This design was run with a modified .lib file in place of the original IHP SG13G2 PDK's. Gate delays, capacitances and power were changed (see the excerpt below), so these are not the results of the original IHP SG13G2. The PDK's .lef, .gds and wire RC files are unchanged.

### config.mk
export PLATFORM = ihp-sg13g2
export DESIGN_NAME = game_tick_scheduler
export DESIGN_NICKNAME = d
export VERILOG_FILES = /design/src/rtl/game_tick_scheduler.sv
export SDC_FILE = /design/constraint.sdc
export NUM_CORES = 1
export LEC_CHECK = 0
export BUFFER_PORTS_ARGS = -buffer_cell sg13g2_buf_2
export CORE_MARGIN = 30
export CORE_UTILIZATION = 55
export DETAILED_ROUTE_END_ITERATION = 12
export LIB_FILES = /design/modified/sg13g2_stdcell_typ_1p20V_25C.lib
export PLACE_DENSITY = 0.76
export SKIP_CTS_REPAIR_TIMING = 1
export SLEW_MARGIN = 20
export SYNTH_ARGS = -nofsm -noshare
export SYNTH_HDL_FRONTEND = slang
export SYNTH_SLANG_ARGS = --single-unit
### constraint.sdc
create_clock -name clk -period 4.04 [get_ports clk]
set_clock_uncertainty 0.15 [all_clocks]
set_input_delay 0.808 -clock clk [delete_from_list [all_inputs] [get_ports clk]]
set_output_delay 0.808 -clock clk [all_outputs]
set_load 0.01 [all_outputs]
### src/rtl/game_tick_scheduler.sv
// game_tick_scheduler: game FSM (IDLE/PLAY/PAUSE/OVER), score-rate prescaler, BCD score with
// level tracking, and an obstacle spawn scheduler whose gap shrinks as the level rises.
// Optional feature macro: HISCORE_EN adds a best-score register and the hiscore_bcd output.
module game_tick_scheduler #(
    parameter int unsigned CLK_HZ   = 27000000,
    parameter int unsigned SCORE_HZ = 9,
    parameter int unsigned BASE_GAP = 16,
    parameter int unsigned MIN_GAP  = 4
) (
    input  logic        clk,
    input  logic        rst_n,
    input  logic        start,
    input  logic        pause,
    input  logic        collision,
    output logic        score_tick,
    output logic        obstacle_tick,
    output logic [15:0] score_bcd,
    output logic [2:0]  level,
    output logic [1:0]  state,
    output logic        game_over
`ifdef HISCORE_EN
    ,
    output logic [15:0] hiscore_bcd
`endif
);

    localparam int unsigned DIV = CLK_HZ / SCORE_HZ;
    localparam int unsigned PW  = $clog2(DIV);
    localparam int unsigned GW  = $clog2(BASE_GAP + 1);

    typedef enum logic [1:0] {
        StIdle  = 2'd0,
        StPlay  = 2'd1,
        StPause = 2'd2,
        StOver  = 2'd3
    } state_e;

    state_e          state_q, state_d;
    logic [PW-1:0]   pre_q, pre_d;
    logic [GW-1:0]   gap_q, gap_d;
    logic [15:0]     score_q, score_d;
    logic [2:0]      level_q, level_d;
    logic            score_tick_q, score_tick_d;
    logic            obstacle_tick_q, obstacle_tick_d;
    logic            game_over_q, game_over_d;
    int              gap_target;

    // BCD +1 with per-digit carry; caller handles saturation at 9999.
    function automatic logic [15:0] bcd_inc(input logic [15:0] v);
        logic [15:0] r;
        logic        c;
        r = v;
        c = 1'b1;
        for (int i = 0; i < 4; i++) begin
            if (c) begin
                if (r[4*i +: 4] == 4'd9) begin
                    r[4*i +: 4] = 4'd0;
                end else begin
                    r[4*i +: 4] = r[4*i +: 4] + 4'd1;
                    c = 1'b0;
                end
            end
        end
        return r;
    endfunction

    // Spawn gap for the current (pre-update) level, floored at MIN_GAP.
    always_comb begin
        gap_target = int'(BASE_GAP) - 2 * int'(level_q);
        if (gap_target < int'(MIN_GAP)) begin
            gap_target = int'(MIN_GAP);
        end
    end

    // Next-state: FSM transitions, prescaler, score/level and spawn scheduling.
    always_comb begin
        state_d         = state_q;
        pre_d           = pre_q;
        gap_d           = gap_q;
        score_d         = score_q;
        level_d         = level_q;
        score_tick_d    = 1'b0;
        obstacle_tick_d = 1'b0;
        unique case (state_q)
            StIdle, StOver: begin
                if (start) begin
                    state_d = StPlay;
                    pre_d   = '0;
                    gap_d   = '0;
                    score_d = '0;
                    level_d = '0;
                end
            end
            StPlay: begin
                if (collision) begin
                    // Collision wins over a coincident terminal count: no tick, score frozen.
                    state_d = StOver;
                end else begin
                    if (pause) begin
                        state_d = StPause;
                    end
                    if (pre_q == PW'(DIV - 1)) begin
                        // Entering PAUSE at terminal count holds DIV-1 so the tick fires on resume.
                        if (!pause) begin
                            pre_d        = '0;
                            score_tick_d = 1'b1;
                            if (score_q != 16'h9999) begin
                                score_d = bcd_inc(score_q);
                                if (score_q[7:0] == 8'h99 && level_q != 3'd7) begin
                                    level_d = level_q + 3'd1;
                                end
                            end
                            // >= also catches a counter left above a target that just shrank.
                            if (int'(gap_q) >= gap_target - 1) begin
                                obstacle_tick_d = 1'b1;
                                gap_d           = '0;
                            end else begin
                                gap_d = gap_q + GW'(1);
                            end
                        end
                    end else begin
                        pre_d = pre_q + PW'(1);
                    end
                end
            end
            StPause: begin
                if (!pause) begin
                    state_d = StPlay;
                end
            end
            default: state_d = StIdle;
        endcase
        game_over_d = (state_d == StOver);
    end

    // State and output registers.
    always_ff @(posedge clk or negedge rst_n) begin
        if (!rst_n) begin
            state_q         <= StIdle;
            pre_q           <= '0;
            gap_q           <= '0;
            score_q         <= '0;
            level_q         <= '0;
            score_tick_q    <= 1'b0;
            obstacle_tick_q <= 1'b0;
            game_over_q     <= 1'b0;
        end else begin
            state_q         <= state_d;
            pre_q           <= pre_d;
            gap_q           <= gap_d;
            score_q         <= score_d;
            level_q         <= level_d;
            score_tick_q    <= score_tick_d;
            obstacle_tick_q <= obstacle_tick_d;
            game_over_q     <= game_over_d;
        end
    end

    assign score_tick    = score_tick_q;
    assign obstacle_tick = obstacle_tick_q;
    assign score_bcd     = score_q;
    assign level         = level_q;
    assign state         = state_q;
    assign game_over     = game_over_q;

`ifdef HISCORE_EN
    logic [15:0] hiscore_q, hiscore_d;

    // Capture a new best score on the PLAY->OVER edge; BCD orders like binary.
    always_comb begin
        hiscore_d = hiscore_q;
        if (state_q == StPlay && state_d == StOver && score_q > hiscore_q) begin
            hiscore_d = score_q;
        end
    end

    // Best-score register; only reset clears it.
    always_ff @(posedge clk or negedge rst_n) begin
        if (!rst_n) begin
            hiscore_q <= '0;
        end else begin
            hiscore_q <= hiscore_d;
        end
    end

    assign hiscore_bcd = hiscore_q;
`endif

endmodule

### ihp-sg13g2_excerpts/config.mk
# Some lines of ihp-sg13g2/config.mk
# The design's config.mk overrides what is set with ?=.
export DONT_USE_CELLS += \
sg13g2_lgcp_1 \
sg13g2_sighold \
sg13g2_slgcp_1 \
sg13g2_dfrbp_2
export IO_PLACER_V ?= Metal2
export IO_PLACER_H ?= Metal3
export MIN_ROUTING_LAYER    ?= Metal2
export MAX_ROUTING_LAYER    ?= Metal5
### ihp-sg13g2_excerpts/tech.lef
# Some lines of ihp-sg13g2/lef/sg13g2_tech.lef
LAYER Metal2
  TYPE ROUTING ;
  DIRECTION VERTICAL ;
  PITCH 0.48 ;
  WIDTH 0.20 ;
END Metal2
LAYER Metal3
  TYPE ROUTING ;
  DIRECTION HORIZONTAL ;
  PITCH 0.42 ;
  WIDTH 0.20 ;
END Metal3
LAYER Metal4
  TYPE ROUTING ;
  DIRECTION VERTICAL ;
  PITCH 0.48 ;
  WIDTH 0.20 ;
END Metal4
LAYER Metal5
  TYPE ROUTING ;
  DIRECTION HORIZONTAL ;
  PITCH 0.42 ;
  WIDTH 0.20 ;
END Metal5
# Some lines of ihp-sg13g2/lef/sg13g2_stdcell.lef
SITE CoreSite
  CLASS CORE ;
  SIZE 0.48 BY 3.78 ;
END CoreSite
### ihp-sg13g2_excerpts/setRC.tcl
# Some lines of ihp-sg13g2/setRC.tcl
# Resistance in kohm and capacitance in pF, per um of wire. Final timing uses extracted values instead.
set_layer_rc -layer Metal2 -resistance 2.53519E-03 -capacitance 1.69121E-04
set_layer_rc -layer Metal3 -resistance 1.54329E-03 -capacitance 1.82832E-04
set_layer_rc -layer Metal4 -resistance 6.31424E-04 -capacitance 1.66454E-04
set_layer_rc -layer Metal5 -resistance 6.84051E-04 -capacitance 8.57431E-05
set_wire_rc -signal -resistance 2.07259E-03 -capacitance 1.73072E-04
set_wire_rc -clock -resistance 2.48603E-03 -capacitance 1.44812E-04
### ihp-sg13g2_excerpts/modified/cells.lib
/* modified .lib: these are not the original PDK's values */
/* An excerpt, not the whole library; the values are the modified ones that the flow read. It holds,
   for a selection of cell families, the type with the most total area after synthesis of run 1.
   Some cells of the worst setup path after synthesis of run 1 are included. Some of that path's
   arcs have their delay table, with only the index points near the path's slews and loads. The
   other tables are samples, cut to their first index points. Everything else is left out. */
/* /design/modified/sg13g2_stdcell_typ_1p20V_25C.lib (modified) */
library (sg13g2_stdcell_typ_1p20V_25C) {
  delay_model : table_lookup;
  capacitive_load_unit (1,pf);
  leakage_power_unit : "1pW";
  time_unit : "1ns";
  voltage_unit : "1V";
  nom_voltage : 1.2;
  power_lut_template (POWER_7x7ds1) {
    variable_1 : input_transition_time;
    variable_2 : total_output_net_capacitance;
  }
  lu_table_template (TIMING_DELAY_7x7ds1) {
    variable_1 : input_net_transition;
    variable_2 : total_output_net_capacitance;
  }
  power_lut_template (passive_POWER_7x1ds1) {
    variable_1 : input_transition_time;
  }
  cell (sg13g2_a21oi_1) {
    area : 9.072;
    cell_leakage_power : 81.2787;
    pin (Y) {
      direction : "output";
      function : "!((A1*A2)+B1)";
      timing () {
        related_pin : "A1";
        timing_sense : negative_unate;
        timing_type : combinational;
        cell_rise (TIMING_DELAY_7x7ds1) {
          index_1 ("0.0186, 0.0966, 0.174");
          index_2 ("0.001, 0.0234");
          values ( \
            "0.0562922, 0.214444", \
            "0.0871774, 0.253394", \
            "0.104084, 0.286142" \
          );
        }
      }
    }
    pin (A1) {
      direction : "input";
      capacitance : 0.00253169;
      rise_capacitance : 0.00250817;
      fall_capacitance : 0.00255521;
    }
    pin (A2) {
      direction : "input";
      capacitance : 0.00256157;
      rise_capacitance : 0.00260049;
      fall_capacitance : 0.00252265;
    }
    pin (B1) {
      direction : "input";
      capacitance : 0.00241776;
      rise_capacitance : 0.00247699;
      fall_capacitance : 0.00235854;
    }
  }
  cell (sg13g2_and2_1) {
    area : 9.072;
    cell_leakage_power : 70.1811;
    pin (X) {
      direction : "output";
      function : "(A*B)";
      timing () {
        related_pin : "A";
        timing_sense : positive_unate;
        timing_type : combinational;
        cell_rise (TIMING_DELAY_7x7ds1) {
          index_1 ("0.0186, 0.0966");
          index_2 ("0.001, 0.0234");
          values ( \
            "0.0881757, 0.179659", \
            "0.130988, 0.223766" \
          );
        }
      }
    }
    pin (A) {
      direction : "input";
      capacitance : 0.00259341;
      rise_capacitance : 0.00259526;
      fall_capacitance : 0.00259155;
    }
    pin (B) {
      direction : "input";
      capacitance : 0.00258684;
      rise_capacitance : 0.00264129;
      fall_capacitance : 0.00253239;
    }
  }
  cell (sg13g2_buf_1) {
    area : 7.2576;
    cell_leakage_power : 88.2536;
    pin (X) {
      direction : "output";
      function : "A";
      timing () {
        related_pin : "A";
        timing_sense : positive_unate;
        timing_type : combinational;
        cell_rise (TIMING_DELAY_7x7ds1) {
          index_1 ("0.0186, 0.0966");
          index_2 ("0.001, 0.0234, 0.039");
          values ( \
            "0.0636172, 0.147603, 0.20338", \
            "0.106207, 0.191012, 0.24688" \
          );
        }
      }
    }
    pin (A) {
      direction : "input";
      capacitance : 0.00165227;
      rise_capacitance : 0.00167369;
      fall_capacitance : 0.00163086;
    }
  }
  cell (sg13g2_dfrbpq_1) {
    area : 48.9888;
    cell_leakage_power : 285.889;
    pin (Q) {
      direction : "output";
      function : "IQ";
      timing () {
        related_pin : "CLK";
        timing_sense : non_unate;
        timing_type : rising_edge;
        cell_rise (TIMING_DELAY_7x7ds1) {
          index_1 ("0.0186, 0.0966, 0.174");
          index_2 ("0.001, 0.0234");
          values ( \
            "0.148496, 0.210478", \
            "0.184189, 0.246717", \
            "0.208574, 0.270987" \
          );
        }
      }
    }
    pin (CLK) {
      direction : "input";
      capacitance : 0.00249271;
      rise_capacitance : 0.00267242;
      fall_capacitance : 0.00228306;
      internal_power () {
        rise_power (passive_POWER_7x1ds1) {
          index_1 ("0.0186, 0.0966");
          values ( \
            "0.010384, 0.0100209" \
          );
        }
      }
    }
    pin (D) {
      direction : "input";
      capacitance : 0.00127766;
      rise_capacitance : 0.00126858;
      fall_capacitance : 0.00128675;
    }
    pin (RESET_B) {
      direction : "input";
      capacitance : 0.00457799;
      rise_capacitance : 0.00458693;
      fall_capacitance : 0.00457054;
    }
    ff (IQ,IQN) {
      clear : "RESET_B'";
      clocked_on : "CLK";
      next_state : "D";
    }
  }
  cell (sg13g2_inv_1) {
    area : 5.4432;
    cell_leakage_power : 41.5821;
    pin (Y) {
      direction : "output";
      function : "!(A)";
      timing () {
        related_pin : "A";
        timing_sense : negative_unate;
        timing_type : combinational;
        cell_rise (TIMING_DELAY_7x7ds1) {
          index_1 ("0.0186, 0.0966");
          index_2 ("0.001, 0.0234, 0.039");
          values ( \
            "0.0271454, 0.112064, 0.169141", \
            "0.0525801, 0.16814, 0.227491" \
          );
        }
      }
    }
    pin (A) {
      direction : "input";
      capacitance : 0.0026954;
      rise_capacitance : 0.00274405;
      fall_capacitance : 0.00264677;
    }
  }
  cell (sg13g2_mux2_1) {
    area : 18.144;
    cell_leakage_power : 128.096;
    pin (X) {
      direction : "output";
      function : "(!S*A0)+(S*A1)";
      timing () {
        related_pin : "A0";
        timing_sense : positive_unate;
        timing_type : combinational;
        cell_rise (TIMING_DELAY_7x7ds1) {
          index_1 ("0.0186, 0.0966, 0.174");
          index_2 ("0.001, 0.0234, 0.039");
          values ( \
            "0.0832059, 0.157582, 0.204333", \
            "0.120608, 0.195335, 0.242187", \
            "0.14606, 0.221728, 0.26873" \
          );
        }
      }
    }
    pin (A0) {
      direction : "input";
      capacitance : 0.00244688;
      rise_capacitance : 0.00248425;
      fall_capacitance : 0.00240951;
    }
    pin (A1) {
      direction : "input";
      capacitance : 0.00253846;
      rise_capacitance : 0.00257567;
      fall_capacitance : 0.00250124;
    }
    pin (S) {
      direction : "input";
      capacitance : 0.00444427;
      rise_capacitance : 0.004485;
      fall_capacitance : 0.00440355;
    }
  }
  cell (sg13g2_nand2_1) {
    area : 7.2576;
    pin (Y) {
      direction : "output";
      function : "!(A*B)";
      timing () {
        related_pin : "A";
        timing_sense : negative_unate;
        timing_type : combinational;
        cell_rise (TIMING_DELAY_7x7ds1) {
          index_1 ("0.174, 0.3294");
          index_2 ("0.001, 0.0234");
          values ( \
            "0.0937302, 0.282523", \
            "0.116489, 0.373135" \
          );
        }
      }
    }
    pin (A) {
      direction : "input";
      capacitance : 0.00282821;
      rise_capacitance : 0.00286909;
      fall_capacitance : 0.00278734;
    }
    pin (B) {
      direction : "input";
      capacitance : 0.00291856;
      rise_capacitance : 0.00303411;
      fall_capacitance : 0.002803;
    }
  }
  cell (sg13g2_nand3_1) {
    area : 9.072;
    pin (Y) {
      direction : "output";
      function : "!(A*B*C)";
      timing () {
        related_pin : "A";
        timing_sense : negative_unate;
        timing_type : combinational;
        cell_fall (TIMING_DELAY_7x7ds1) {
          index_1 ("0.174, 0.3294");
          index_2 ("0.001, 0.0234, 0.039");
          values ( \
            "0.148145, 0.436529, 0.601649", \
            "0.187093, 0.538388, 0.719895" \
          );
        }
      }
      timing () {
        related_pin : "C";
        timing_sense : negative_unate;
        timing_type : combinational;
        cell_fall (TIMING_DELAY_7x7ds1) {
          index_1 ("0.0186, 0.0966");
          index_2 ("0.001, 0.0234");
          values ( \
            "0.0988714, 0.333047", \
            "0.143405, 0.38711" \
          );
        }
      }
    }
    pin (A) {
      direction : "input";
      capacitance : 0.00282217;
      rise_capacitance : 0.00285743;
      fall_capacitance : 0.00278692;
    }
    pin (B) {
      direction : "input";
      capacitance : 0.0029493;
      rise_capacitance : 0.00305261;
      fall_capacitance : 0.00284599;
    }
    pin (C) {
      direction : "input";
      capacitance : 0.00291959;
      rise_capacitance : 0.00303825;
      fall_capacitance : 0.00280093;
    }
  }
  cell (sg13g2_nand4_1) {
    area : 10.8864;
    cell_leakage_power : 39.3759;
    pin (Y) {
      direction : "output";
      function : "!(A*B*C*D)";
    }
    pin (A) {
      direction : "input";
      capacitance : 0.00281361;
      rise_capacitance : 0.00284442;
      fall_capacitance : 0.00278279;
    }
    pin (B) {
      direction : "input";
      capacitance : 0.00295013;
      rise_capacitance : 0.00304484;
      fall_capacitance : 0.00285542;
    }
    pin (C) {
      direction : "input";
      capacitance : 0.00296849;
      rise_capacitance : 0.00307565;
      fall_capacitance : 0.00286133;
    }
    pin (D) {
      direction : "input";
      capacitance : 0.00293935;
      rise_capacitance : 0.00305884;
      fall_capacitance : 0.00281987;
    }
  }
  cell (sg13g2_nor2_1) {
    area : 7.2576;
    cell_leakage_power : 40.6325;
    pin (Y) {
      direction : "output";
      function : "!(A+B)";
      internal_power () {
        related_pin : "B";
        rise_power (POWER_7x7ds1) {
          index_1 ("0.0186, 0.0966");
          index_2 ("0.001, 0.0234");
          values ( \
            "0.00244761, 0.00290542", \
            "0.00235621, 0.00262787" \
          );
        }
      }
    }
    pin (A) {
      direction : "input";
      capacitance : 0.00310149;
      rise_capacitance : 0.00307242;
      fall_capacitance : 0.00313056;
    }
    pin (B) {
      direction : "input";
      capacitance : 0.00297744;
      rise_capacitance : 0.00305263;
      fall_capacitance : 0.00290225;
    }
  }
  cell (sg13g2_nor3_1) {
    area : 9.072;
    pin (Y) {
      direction : "output";
      function : "!(A+B+C)";
      timing () {
        related_pin : "B";
        timing_sense : negative_unate;
        timing_type : combinational;
        cell_rise (TIMING_DELAY_7x7ds1) {
          index_1 ("0.174, 0.3294");
          index_2 ("0.001, 0.0234");
          values ( \
            "0.202361, 0.585239", \
            "0.240194, 0.675407" \
          );
        }
      }
    }
    pin (A) {
      direction : "input";
      capacitance : 0.0030712;
      rise_capacitance : 0.00302953;
      fall_capacitance : 0.00311286;
    }
    pin (B) {
      direction : "input";
      capacitance : 0.00308271;
      rise_capacitance : 0.0030729;
      fall_capacitance : 0.00309252;
    }
    pin (C) {
      direction : "input";
      capacitance : 0.00295674;
      rise_capacitance : 0.0030357;
      fall_capacitance : 0.00287777;
    }
  }
  cell (sg13g2_o21ai_1) {
    area : 9.072;
    cell_leakage_power : 87.3816;
    pin (Y) {
      direction : "output";
      function : "!((A1+A2)*B1)";
      timing () {
        related_pin : "A2";
        timing_sense : negative_unate;
        timing_type : combinational;
        cell_fall (TIMING_DELAY_7x7ds1) {
          index_1 ("0.174, 0.3294, 0.6408");
          index_2 ("0.001, 0.0234");
          values ( \
            "0.0940891, 0.247065", \
            "0.112877, 0.305261", \
            "0.132381, 0.393039" \
          );
        }
      }
      internal_power () {
        related_pin : "B1";
        rise_power (POWER_7x7ds1) {
          index_1 ("0.0186, 0.0966, 0.174");
          index_2 ("0.001, 0.0234");
          values ( \
            "0.00131187, 0.00170969", \
            "0.00119306, 0.00152686", \
            "0.00130792, 0.0014148" \
          );
        }
      }
    }
    pin (A1) {
      direction : "input";
      capacitance : 0.00316926;
      rise_capacitance : 0.00325633;
      fall_capacitance : 0.00308218;
    }
    pin (A2) {
      direction : "input";
      capacitance : 0.00314016;
      rise_capacitance : 0.00331589;
      fall_capacitance : 0.00296444;
    }
    pin (B1) {
      direction : "input";
      capacitance : 0.00301705;
      rise_capacitance : 0.00310164;
      fall_capacitance : 0.00293246;
    }
  }
  cell (sg13g2_or4_1) {
    area : 14.5152;
    cell_leakage_power : 103.01;
    pin (X) {
      direction : "output";
      function : "(A+B+C+D)";
      timing () {
        related_pin : "A";
        timing_sense : positive_unate;
        timing_type : combinational;
        cell_rise (TIMING_DELAY_7x7ds1) {
          index_1 ("0.0186, 0.0966");
          index_2 ("0.001, 0.0234, 0.039");
          values ( \
            "0.0938945, 0.190695, 0.252113", \
            "0.153776, 0.250364, 0.311802" \
          );
        }
      }
    }
    pin (A) {
      direction : "input";
      capacitance : 0.00258785;
      rise_capacitance : 0.00260102;
      fall_capacitance : 0.00257468;
    }
    pin (B) {
      direction : "input";
      capacitance : 0.00249715;
      rise_capacitance : 0.00253225;
      fall_capacitance : 0.00246206;
    }
    pin (C) {
      direction : "input";
      capacitance : 0.00246439;
      rise_capacitance : 0.00251537;
      fall_capacitance : 0.00241342;
    }
    pin (D) {
      direction : "input";
      capacitance : 0.00238229;
      rise_capacitance : 0.00248657;
      fall_capacitance : 0.00227801;
    }
  }
  cell (sg13g2_xnor2_1) {
    area : 14.5152;
    cell_leakage_power : 107.122;
    pin (Y) {
      direction : "output";
      function : "!(A^B)";
      timing () {
        related_pin : "A";
        timing_sense : non_unate;
        timing_type : combinational;
        cell_rise (TIMING_DELAY_7x7ds1) {
          index_1 ("0.0186, 0.0966");
          index_2 ("0.001, 0.0234, 0.039");
          values ( \
            "0.0723468, 0.247932, 0.367542", \
            "0.108977, 0.290715, 0.410809" \
          );
        }
      }
    }
    pin (A) {
      direction : "input";
      capacitance : 0.00483474;
      rise_capacitance : 0.00486328;
      fall_capacitance : 0.0048062;
    }
    pin (B) {
      direction : "input";
      capacitance : 0.00437595;
      rise_capacitance : 0.00439426;
      fall_capacitance : 0.00435763;
    }
  }
}
# results with the modified .lib
# Word-level counts from Yosys, hierarchy flattened
# Index checks and enable logic that the tools add are counted.
totals:
  register_bits: 51
  latch_bits: 0
  mem_bits_rw: 0
  rom_bits: 0
  inputBits: 5
  output_inout_bits: 24
  wordCells: 121
  n_memories: 0
op_classes:
  add_sub_neg: 9
  n_mul: 0
  div_mod_pow: 0
  order_cmp: 2
  n_eq_ne: 22
  n_shift: 0
  muxes: 66
  n_bitwise: 0
  reduce_logical: 11
ops:
  columns: ["op", "count"]
  rows:
  - ["$mux W22", 4]
  - ["$mux W16", 5]
  - ["$pmux W22 S2", 1]
  - ["$ge A6 B32 Y1", 1]
  - ["$mux W32", 1]
  - ["$pmux W16 S2", 1]
  - ["$sub A32 B2 Y32 const B", 1]
  - ["$mux W1", 29]
  - ["$mux W4", 7]
  - ["$reduce_and A7 Y1", 4]
  - ["$mux W5", 5]
  - ["$add A22 B1 Y22 const B", 1]
  - ["$eq A22 B22 Y1 const B", 1]
  - ["$mux W3", 6]
  - ["$ne A2 B2 Y1 const B", 9]
  - ["$add A4 B1 Y4 const B", 4]
  - ["$eq A4 B4 Y1 const B", 4]
  - ["$ne A16 B16 Y1 const B", 1]
  - ["$pmux W5 S2", 1]
  - ["$eq A8 B8 Y1 const B", 1]
  - ["$mux W2", 4]
  - ["$eq A2 B2 Y1 const B", 3]
  - ["$lt A6 B4 Y1 const B", 1]
  - ["$ne A3 B3 Y1 const B", 2]
  - ["13 further kinds", 13]

# Longest topological paths before layout
# Gate-level depths: netlist of run 1.
depth:
  word_depth: 25
  ltp_mapped: 9
  ltp_nobuf: 6

# Worst setup path before layout of run 1
# Ideal clock, no wire load.
synth_path:
  path_kind: "input port to flip-flop"
  start: "input port start"
  end: "register score_q[10] (netlist: score_bcd[10])"
  setup_time_ps: 124
  arrival_time_ps: 2021
  t_required_ps: 3766
  setup_slack_ps: 1745
  cell_stages: 5
  n_path_buf: 0
  path_cell_list: "nand3_1 nand2_1 nand3_1 nor3_1 o21ai_1"
synth_between:
  elab_chain_cells: 2
synth_rtl:
  columns: ["element", "line", "rtl"]
  rows:
  - ["start: declaration", "12", "input logic start,"]
  - ["$ne A2 B2 Y1 (no source line)", null, null]
  - ["$reduce_and A7 Y1 (no source line)", null, null]
  - ["end signal: assignment", "151", "score_q <= score_d;"]
  - ["end: declaration", "41", "logic [15:0] score_q, score_d;"]
# No other way between the ends.
# A chain may end at the register's enable or synchronous reset.

# Final worst setup path of run 1
layout_path:
  start: "register pre_q[21]"
  end: "register score_q[9] (netlist: score_bcd[9])"
layout_between:
  elab_chain_cells: 3
layout_rtl:
  columns: ["element", "line", "rtl"]
  rows:
  - ["start: declaration", "39", "logic [PW-1:0] pre_q, pre_d;"]
  - ["start signal: assignment", "149", "pre_q <= pre_d;"]
  - ["$eq A22 B22 Y1", "102", "if (pre_q == PW'(DIV - 1)) begin"]
  - ["$ne A2 B2 Y1 (no source line)", null, null]
  - ["$reduce_and A7 Y1 (no source line)", null, null]
# No other way between the ends.

# Cells and area after synthesis of run 1, for the excerpt's cell types
synth_cell_usage:
  columns: ["lib_cell", "count", "area_um2"]
  rows:
  - ["dfrbpq_1", 50, 2449.4]
  - ["nor2_1", 34, 246.8]
  - ["o21ai_1", 25, 226.8]
  - ["nor3_1", 23, 208.7]
  - ["nand4_1", 18, 196.0]
  - ["a21oi_1", 21, 190.5]
  - ["nand3_1", 17, 154.2]
  - ["inv_1", 26, 141.5]
  - ["nand2_1", 18, 130.6]
  - ["mux2_1", 7, 127.0]
  - ["xnor2_1", 7, 101.6]
  - ["and2_1", 10, 90.7]
  - ["buf_1", 10, 72.6]
  - ["or4_1", 3, 43.5]
  - ["types not in the excerpt (21)", 88, 1062.9]
  - ["all cells", 357, 5442.9]

# Slew, load and delay along the worst setup path after synthesis of run 1
# Ideal clock, no wire load.
synth_launch:
  path_kind: "input port to flip-flop"
  input_arrival_ns: 0.8080
synth_arcs:
  columns: ["lib_cell", "arc", "edge_in_out", "in_slew_ns", "fanout", "load_pF", "cell_delay_ns", "out_arrival_ns"]
  rows:
  - ["nand3_1", "C -> Y", "rise -> fall", 0.0000, 6, 0.0156, 0.2390, 1.0470]
  - ["nand2_1", "A -> Y", "fall -> rise", 0.2674, 4, 0.0116, 0.2155, 1.2626]
  - ["nand3_1", "A -> Y", "rise -> fall", 0.1760, 6, 0.0184, 0.3728, 1.6354]
  - ["nor3_1", "B -> Y", "fall -> rise", 0.3272, 1, 0.0033, 0.2846, 1.9200]
  - ["o21ai_1", "A2 -> Y", "rise -> fall", 0.2141, 1, 0.0013, 0.1010, 2.0210]
synth_path_end:
  arrival_time_ns: 2.0210
  t_required_ns: 3.7663
  setup_slack_ns: 1.7453

# results with the modified .lib
==> flow_summary.ini, run 1 <==
[run_status]
outcome = complete, no violations

[synth]
synth_simple_gate_area_frac = 0.298
synth_comb_area_leader = simple AND/OR/NAND/NOR gates
ys_ff_latch = 50
synth_ff_type = dfrbpq_1
yosys_warnings = 1
synth_nets = 362
synth_xor_area_frac = 0.0347
muxShareOfSynthArea = 0.0233
syn_inst = 357
synth_compound_area_frac = 0.134
ys_seq_area_frac = 0.450
synth_area_leaders = dfrbpq_1 (45%), nor2_1 (4.5%), o21ai_1 (4.2%)
synth_top_cell_area_share = 0.450
synth_area_mm2 = 0.00544
synth.distinct_cells = 35
syn_area_per_cell_um2 = 15.2
synth_top_cell_by_area = dfrbpq_1

[setup_path]
crit_type = flip-flop to flip-flop
critPathRequiredTime_ns = 4.08
r2r-start = pre_q[21]$_DFFE_PN0P_
rrSetupSlack_ns = 1.33
end_kind = flip-flop
worstPathArrival_ns = 2.75
cp_cell_sequence = nor2b_1 -> nand4_1 -> or4_1 -> a221oi_1 -> buf_1 -> and2_1 -> a21o_1
crit_family = simple AND/OR/NAND/NOR gates
cpMaxStageDelayCell = or4_1
cp_max_fo = 7
slowest_delay_ns = 0.50
r2r_cells = 7
critPathBufInv = 1
rr_endpoint = score_bcd[9]$_DFFE_PN0P_
cp-start-kind = flip-flop

[placement]
gp_congestion = 0.493
dp_hpwl_um = 7750
portBuffers = 28

[grt]
antenna_found_initial = 0
grt.overflow.total = 0
grt_pass1_wl_um = 16000
grt_pass1_vias = 2554
track_usage = 0.0532
grt_max_degree = 9

[route]
drt-pass1-iter-count = 4
wl_per_cell_um = 24.9
vias = 2679
dr.first_iter.drc_count = 152
drt_wl_total_um = 9980
viasPerCell = 6.68
drc = 0
ant_nets = 0

[cts]
numCtsBuffers = 9
cts_sinks = 50
clock_latency_ns = 0.30
cts.clk_slew.worst_paths_ns = 0.06
htree_levels = 3
root_buffer = buf_4
cts_max_path_buffers = 2
cts_tree = built

[timing]
period_minus_slack_ns = 2.71
setup_tns_ns = 0
setup_viol_count_final = 0
finalMaxSlewViolations = 0
max_freq_ghz = 0.369
worst_pin_slew_ns = 0.563
rsz0062_at_grt = no
final_hold_viol_count = 0
fin_crit_sh = 0.671
max_slew_margin = 0.776
drv_fanout = 0

[finish]
antenna_cells = 0
final_cell_mix = dfrbpq_1 (50), nor2_1 (34), inv_1 (32), buf_2 (28), o21ai_1 (25)
drive_gt1_frac = 0.112
syn2layout_area_growth_pct = 6.80
layout_commonest_cell = dfrbpq_1
layout.nets = 402

[run]
max_cap_viol_count = 0

[min_path]
holdPathStages = 1
hold_path_end = pre_q[21]$_DFFE_PN0P_
holdCritStartpoint = pre_q[21]$_DFFE_PN0P_
hold_class = flip-flop to flip-flop

[power]
p_leak_nw = 126
p_per_area_mw_per_mm2 = 219
power_mw = 1.28
vdd_ir_drop_max_mv = 2.55

[floorplanning]
chipHeight_um = 159
initial_core_util = 0.560
row_count = 26
dieArea_mm2 = 0.0254
core_area_mm2 = 0.00972
io_pins = 29
tap_cells = 0
die_w_um = 159
worst max-delay path by stage:
| stage | from | to | slack, ns | depth (start not counted) |
|---|---|---|---|---|
| floorplan | start | score_bcd[10]$_DFFE_PN0P_ | 1.75 | 5 |
| global placement | start | score_bcd[12]$_DFFE_PN0P_ | 1.27 | 6 |
| detailed placement | start | score_bcd[13]$_DFFE_PN0P_ | 1.15 | 6 |
| CTS | pre_q[9]$_DFFE_PN0P_ | score_bcd[11]$_DFFE_PN0P_ | 1.37 | 7 |
| global route | state[0]$_DFF_PN0_ | pre_q[19]$_DFFE_PN0P_ | 1.04 | 6 |
| finish | pre_q[21]$_DFFE_PN0P_ | score_bcd[9]$_DFFE_PN0P_ | 1.33 | 7 |
final cells by class:
class,instances,area [µm²]
Clock buffer,9,131
Inverter,26,142
Multi-Input combinational cell,263,2670
Clock inverter,6,32.7
Sequential cell,50,2450
Fill cell,542,3900
Timing Repair Buffer,47,392
where the power goes:
group	switching, mW	internal, mW	total, mW
Combinational	0.236	0.124	0.361
Sequential	0.0306	0.694	0.724
Clock	0.105	0.0854	0.190
Total	0.372	0.904	1.28
layer usage:
| metal | vias up | GRT usage | routed length [µm] |
|---|---|---|---|
| Metal5 | - | 0 | 0 |
| Metal4 | 0 | 0.000697 | 401 |
| Metal3 | 81 | 0.0766 | 4120 |
| Metal2 | 1221 | 0.143 | 5470 |
| Metal1 | 1377 | - | - |
synth_stat cells, types with 2 or more instances:
library cell,count
and2_1,10
nand2b_1,13
buf_1,10
mux2_1,7
a221oi_1,3
nor4_2,2
inv_1,26
nor2b_1,12
nand3b_1,4
nand4_1,18
buf_4,2
xnor2_1,7
or3_1,3
a22oi_1,8
buf_2,4
a21o_1,13
xor2_1,6
nor4_1,2
and3_1,7
nor3_1,23
nand3_1,17
nand2_1,18
a21oi_1,21
nor2_1,34
buf_8,2
o21ai_1,25
dfrbpq_1,50
or4_1,3
kinds of logic after synthesis:
| family | count (synthesis) |
|---|---|
| simple gates | 172 |
| compound gates | 71 |
| flops | 50 |
| buf+inv | 44 |
| xor+xnor | 13 |
| mux | 7 |
flip-flops by register name, indices dropped and copies added, names as in the netlist:
| signal | flops |
|---|---|
| gap_q | 4 |
| pre_q | 22 |
| game_over | 1 |
| level | 3 |
| score_tick | 1 |
| obstacle_tick | 1 |
| score_bcd | 16 |
| state | 2 |
worst register-to-register path, stage by stage (launching register included):
cell	delay (ns)
dfrbpq_1	0.19
nor2b_1	0.20
nand4_1	0.49
or4_1	0.50
a221oi_1	0.49
buf_1	0.29
and2_1	0.17
a21o_1	0.12
through the flow:
stage	hold WS, ns	cells	cell area, µm²	worst slack (ns)	utilization
floorplan	0.159	357	5440	1.75	-
global placement	0.168	386	5650	1.27	0.581
detailed placement	0.178	386	5650	1.15	0.581
CTS	0.194	401	5810	1.37	0.598
global route	0.204	401	5810	1.04	0.598
finish	0.191	401	5810	1.33	0.598
Power figures use the tool's default switching activity.
==> run 2, diff against run 1 <==
Settings changed: CORE_UTILIZATION 55 to 54, PLACE_DENSITY 0.76 to 0.78.
Clock period 4.04 ns to 2.4 ns, I/O delays scaled along.
# results with the modified .lib
==> run 2 against run 1 <==
Design area is 3.2% higher. Worst setup slack got worse by 1.2 ns. Hold slack improved by 0.0055 ns. Register-to-register slack lost 1.2 ns. Wire length up 2.6%. Critical path type unchanged. Critical endpoint is now score_bcd[6]$_DFFE_PN0P_. Largest power group unchanged.
==> flow_summary.ini, run 2 (synthesis gave the netlist of run 1 again) <==
[run_status]
outcome = complete, no violations

[setup_path]
r2r-start = pre_q[9]$_DFFE_PN0P_
crit_top_cell = or4_1
cpMaxStageDelayCell = or4_1
cp_cell_sequence = nand4_1 -> or4_1 -> or4_1 -> a221oi_1 -> buf_1 -> nand3_1 -> a21oi_1
cp-start-kind = flip-flop
slowest_delay_ns = 0.36
crit_type = flip-flop to flip-flop
critPathRequiredTime_ns = 2.42
cp_max_fo = 6
worstPathArrival_ns = 2.28
r2r_cells = 7
end_kind = flip-flop
crit_start = pre_q[9]$_DFFE_PN0P_

[cts]
cts_max_path_buffers = 2
cts_tree = built
clock_latency_ns = 0.29
root_buffer = buf_4
htree_levels = 3
cts.clk_slew.worst_paths_ns = 0.07
cts_sinks = 50
numCtsBuffers = 9

[route]
ant_nets = 0
drc = 0
drt-pass1-iter-count = 4
vias = 2713
metal3_length_um = 4210
wl_metal4_um = 358
dr.first_iter.drc_count = 139
wl_per_cell_um = 24.1
drt_wl_total_um = 10200
viasPerCell = 6.38
drt-metal2-wl_um = 5650

[timing]
fin_crit_sh = 0.939
period_minus_slack_ns = 2.25
max_slew_margin = 0.829
finalMaxSlewViolations = 0
setup_tns_ns = 0
worst_pin_slew_ns = 0.430
rsz0062_at_grt = no
drv_fanout = 0
setup_ws_ns = 0.147
setup_viol_count_final = 0
final_hold_viol_count = 0
max_freq_ghz = 0.444

[grt]
track_usage = 0.0541
grt_pass1_wl_um = 16300
antenna_found_initial = 0
grt.overflow.total = 0
grt_pass1_vias = 2623
grt_max_degree = 9

[finish]
layout_commonest_cell = dfrbpq_1
syn2layout_area_growth_pct = 10.2
drive_gt1_frac = 0.115
largest_register_ffs = 22
multi_input_area_mm2 = 0.00267
final_cell_mix = dfrbpq_1 (50), buf_1 (40), nor2_1 (34), inv_1 (32), buf_2 (31)
final_util = 0.612
fillers = 533
layout.nets = 426
antenna_cells = 0
top_register = pre_q
regArea_mm2 = 0.00245

[placement]
portBuffers = 28
place_ws_ns = 0.115
gp_congestion = 0.501
dp_hpwl_um = 7930

[floorplanning]
die_w_um = 160
row_count = 26
initial_core_util = 0.555
tap_cells = 0
chipHeight_um = 160
io_pins = 29
dieArea_mm2 = 0.0257
core_area_mm2 = 0.00981

[power]
power_mw = 2.20
p_leak_nw = 127
vdd_ir_drop_max_mv = 3.05
p_per_area_mw_per_mm2 = 366

[run]
max_cap_viol_count = 0

[min_path]
hold_class = flip-flop to flip-flop
holdPathStages = 1
holdCritStartpoint = pre_q[21]$_DFFE_PN0P_
-- run 2: layout make-up --
cell class | count | share of cell area
repair buffers | 71 | 0.0953
multi-input cells | 263 | 0.446
flip-flops and latches | 50 | 0.408
clock buffers | 9 | 0.0218
inverters | 26 | 0.0236
clock inverters | 6 | 0.00544
-- run 2: stage by stage --
stage	cell area (µm²)	hold slack [ns]	std cells
after floorplan	5440	0.159	357
after global placement	5780	0.170	404
after detailed placement	5780	0.174	404
after CTS	5950	0.192	419
after global routing	6000	0.208	425
final	6000	0.197	425
-- run 2: worst paths after layout --
kind	to	slack, ns
worst min-delay path	pre_q[21]$_DFFE_PN0P_	0.20
min in group asynchronous	pre_q[12]$_DFFE_PN0P_	0.28
max in group asynchronous	score_bcd[1]$_DFFE_PN0P_	1.21
worst max register to register	score_bcd[6]$_DFFE_PN0P_	0.15
worst min register to register	pre_q[21]$_DFFE_PN0P_	0.20
worst max-delay path	score_bcd[6]$_DFFE_PN0P_	0.15
-- run 2: routing by layer --
| metal | part of all wire | vias to the layer above | track usage |
|---|---|---|---|
| Metal2 | 0.55 | 1234 | 0.146 |
| Metal4 | 0.035 | 2 | 0 |
| Metal5 | 0.0017 | - | 0 |
| Metal3 | 0.41 | 57 | 0.0785 |
| Metal1 | - | 1420 | - |
-- run 2: worst max-delay path: cells and delay by family (launching register included) --
| family | cells | cell delay (ns) |
|---|---|---|
| AND/OR/NAND/NOR | 4 | 1.16 |
| AO/OA/AOI/OAI | 2 | 0.37 |
| buffers and inverters | 1 | 0.22 |
| flip-flops | 1 | 0.24 |
-- run 2: where the power goes --
group,switching (mW),internal (mW)
Clock,0.174,0.144
Sequential,0.0584,1.17
Combinational,0.410,0.244
Total,0.643,1.56
==> run 3, diff against run 2 <==
Settings changed: BUFFER_PORTS_ARGS -buffer_cell sg13g2_buf_2 to unset, CORE_UTILIZATION 54 to 55, DONT_BUFFER_PORTS set to 1, PLACE_DENSITY 0.78 to 0.76.
# results with the modified .lib
==> run 3 against run 2 <==
Hold slack got worse by 0.075 ns. Critical path depth rose by 1. Largest cell class unchanged. Non-clock buffer count decreased by 24. Count of clock-buffer cells in the layout is the same. Combinational power decreased by 3%. First-iteration DRC count up 54%. Sequential share of layout area rose by 1.5 points. Register-to-register slack got worse by 0.02 ns. Global-route usage about the same. Flip-flop and latch count stayed put. Design area decreased by 3.4%. Maximum frequency fell by 0.70%.
==> flow_summary.ini, run 3 (synthesis gave the netlist of run 1 again) <==
[setup_path]
r2r-start = score_bcd[5]$_DFFE_PN0P_
crit_type = flip-flop to flip-flop
rrSetupSlack_ns = 0.13
end_kind = flip-flop
r2r_cells = 8
slowest_delay_ns = 0.40
critPathRequiredTime_ns = 2.43
rr_endpoint = score_bcd[14]$_DFFE_PN0P_
crit_start = score_bcd[5]$_DFFE_PN0P_
cp_cell_sequence = nand2b_1 -> nor4_2 -> nand2b_1 -> buf_1 -> nand3_1 -> buf_1 -> nor3_1 -> o21ai_1
cp-start-kind = flip-flop
worst-path-stages = 8
crit_family = simple AND/OR/NAND/NOR gates
critPathBufInv = 2
cpMaxStageDelayCell = nor4_2
worstPathArrival_ns = 2.30
cp_max_fo = 8

[route]
dr.first_iter.drc_count = 214
wl_metal4_um = 753
drt_wl_total_um = 10200
drt-pass1-iter-count = 4
highest_layer = Metal5
viasPerCell = 6.77
wl_per_cell_um = 25.4
vias = 2716
drt-metal2-wl_um = 5250
metal3_length_um = 4190
drc = 0
ant_nets = 0

[timing]
drv_fanout = 0
fin_crit_sh = 0.946
max_freq_ghz = 0.441
holdWs_ns = 0.122
setup_viol_count_final = 0
max_slew_margin = 0.856
final_hold_viol_count = 0
worst_pin_slew_ns = 0.360
finalMaxSlewViolations = 0
period_minus_slack_ns = 2.27

[finish]
largest_register_ffs = 22
drive_gt1_frac = 0.0623
layout_commonest_cell = dfrbpq_1
top_register = pre_q
final_util = 0.596
layout.nets = 402
fillers = 521
final_cell_mix = dfrbpq_1 (50), buf_1 (43), nor2_1 (34), inv_1 (32), o21ai_1 (25)
syn2layout_area_growth_pct = 6.43
multi_input_area_mm2 = 0.00269
fin_area_mm2 = 0.00579
fin_cells = 401
antenna_cells = 0
regArea_mm2 = 0.00245

[placement]
portBuffers = 0
dp_hpwl_um = 7520
gp_congestion = 0.493
place_area_mm2 = 0.00550
dp.cells = 372

[cts]
root_buffer = buf_4
cts_sinks = 50
cts.clk_slew.worst_paths_ns = 0.06
numCtsBuffers = 9
cts_max_path_buffers = 2
clock_latency_ns = 0.30
htree_levels = 3
cts_tree = built

[floorplanning]
row_count = 26
io_pins = 29
die_w_um = 159
tap_cells = 0
chipHeight_um = 159
core_area_mm2 = 0.00972
initial_core_util = 0.560
dieArea_mm2 = 0.0254

[run_status]
outcome = complete, no violations

[power]
p_leak_nw = 127
power_mw = 2.19
p_per_area_mw_per_mm2 = 378
vdd_ir_drop_max_mv = 3.72

[run]
max_cap_viol_count = 0

[min_path]
holdPathStages = 1
hold_path_end = state[0]$_DFF_PN0_
holdCritStartpoint = pause
hold_class = input port to flip-flop

[grt]
grt.overflow.total = 0
antenna_found_initial = 0
grt_max_degree = 51
grt_pass1_wl_um = 16100
grt_pass1_vias = 2574
track_usage = 0.0539
-- run 3: report_power, final --
group	internal (mW)	switching (mW)
Combinational	0.245	0.392
Clock	0.144	0.172
Sequential	1.17	0.0710
-- run 3: worst max-delay path by stage --
stage / end
floorplan: pre_q[20]$_DFFE_PN0P_
global placement: score_bcd[9]$_DFFE_PN0P_
detailed placement: score_bcd[1]$_DFFE_PN0P_
CTS: score_bcd[1]$_DFFE_PN0P_
global route: level[0]$_DFFE_PN0P_
finish: score_bcd[14]$_DFFE_PN0P_
-- run 3: metal layers --
| layer | up-vias | GRT usage |
|---|---|---|
| Metal3 | 123 | 0.0796 |
| Metal5 | - | 0 |
| Metal1 | 1375 | - |
| Metal2 | 1214 | 0.142 |
| Metal4 | 4 | 0.00122 |
-- run 3: area by class of cell --
type	count	area share
Clock inverter	6	0.00564
Multi-Input combinational cell	263	0.464
Timing Repair Buffer	47	0.0611
Sequential cell	50	0.423
Inverter	26	0.0244
Clock buffer	9	0.0225
-- run 3: metrics by stage --
step	setup WS, ns	TNS (ns)
global placement	0.122	0
detailed placement	0.0188	0
CTS	-0.00238	-0.00238
finish	0.131	0
global route	-0.00912	-0.0127
floorplan	0.251	0
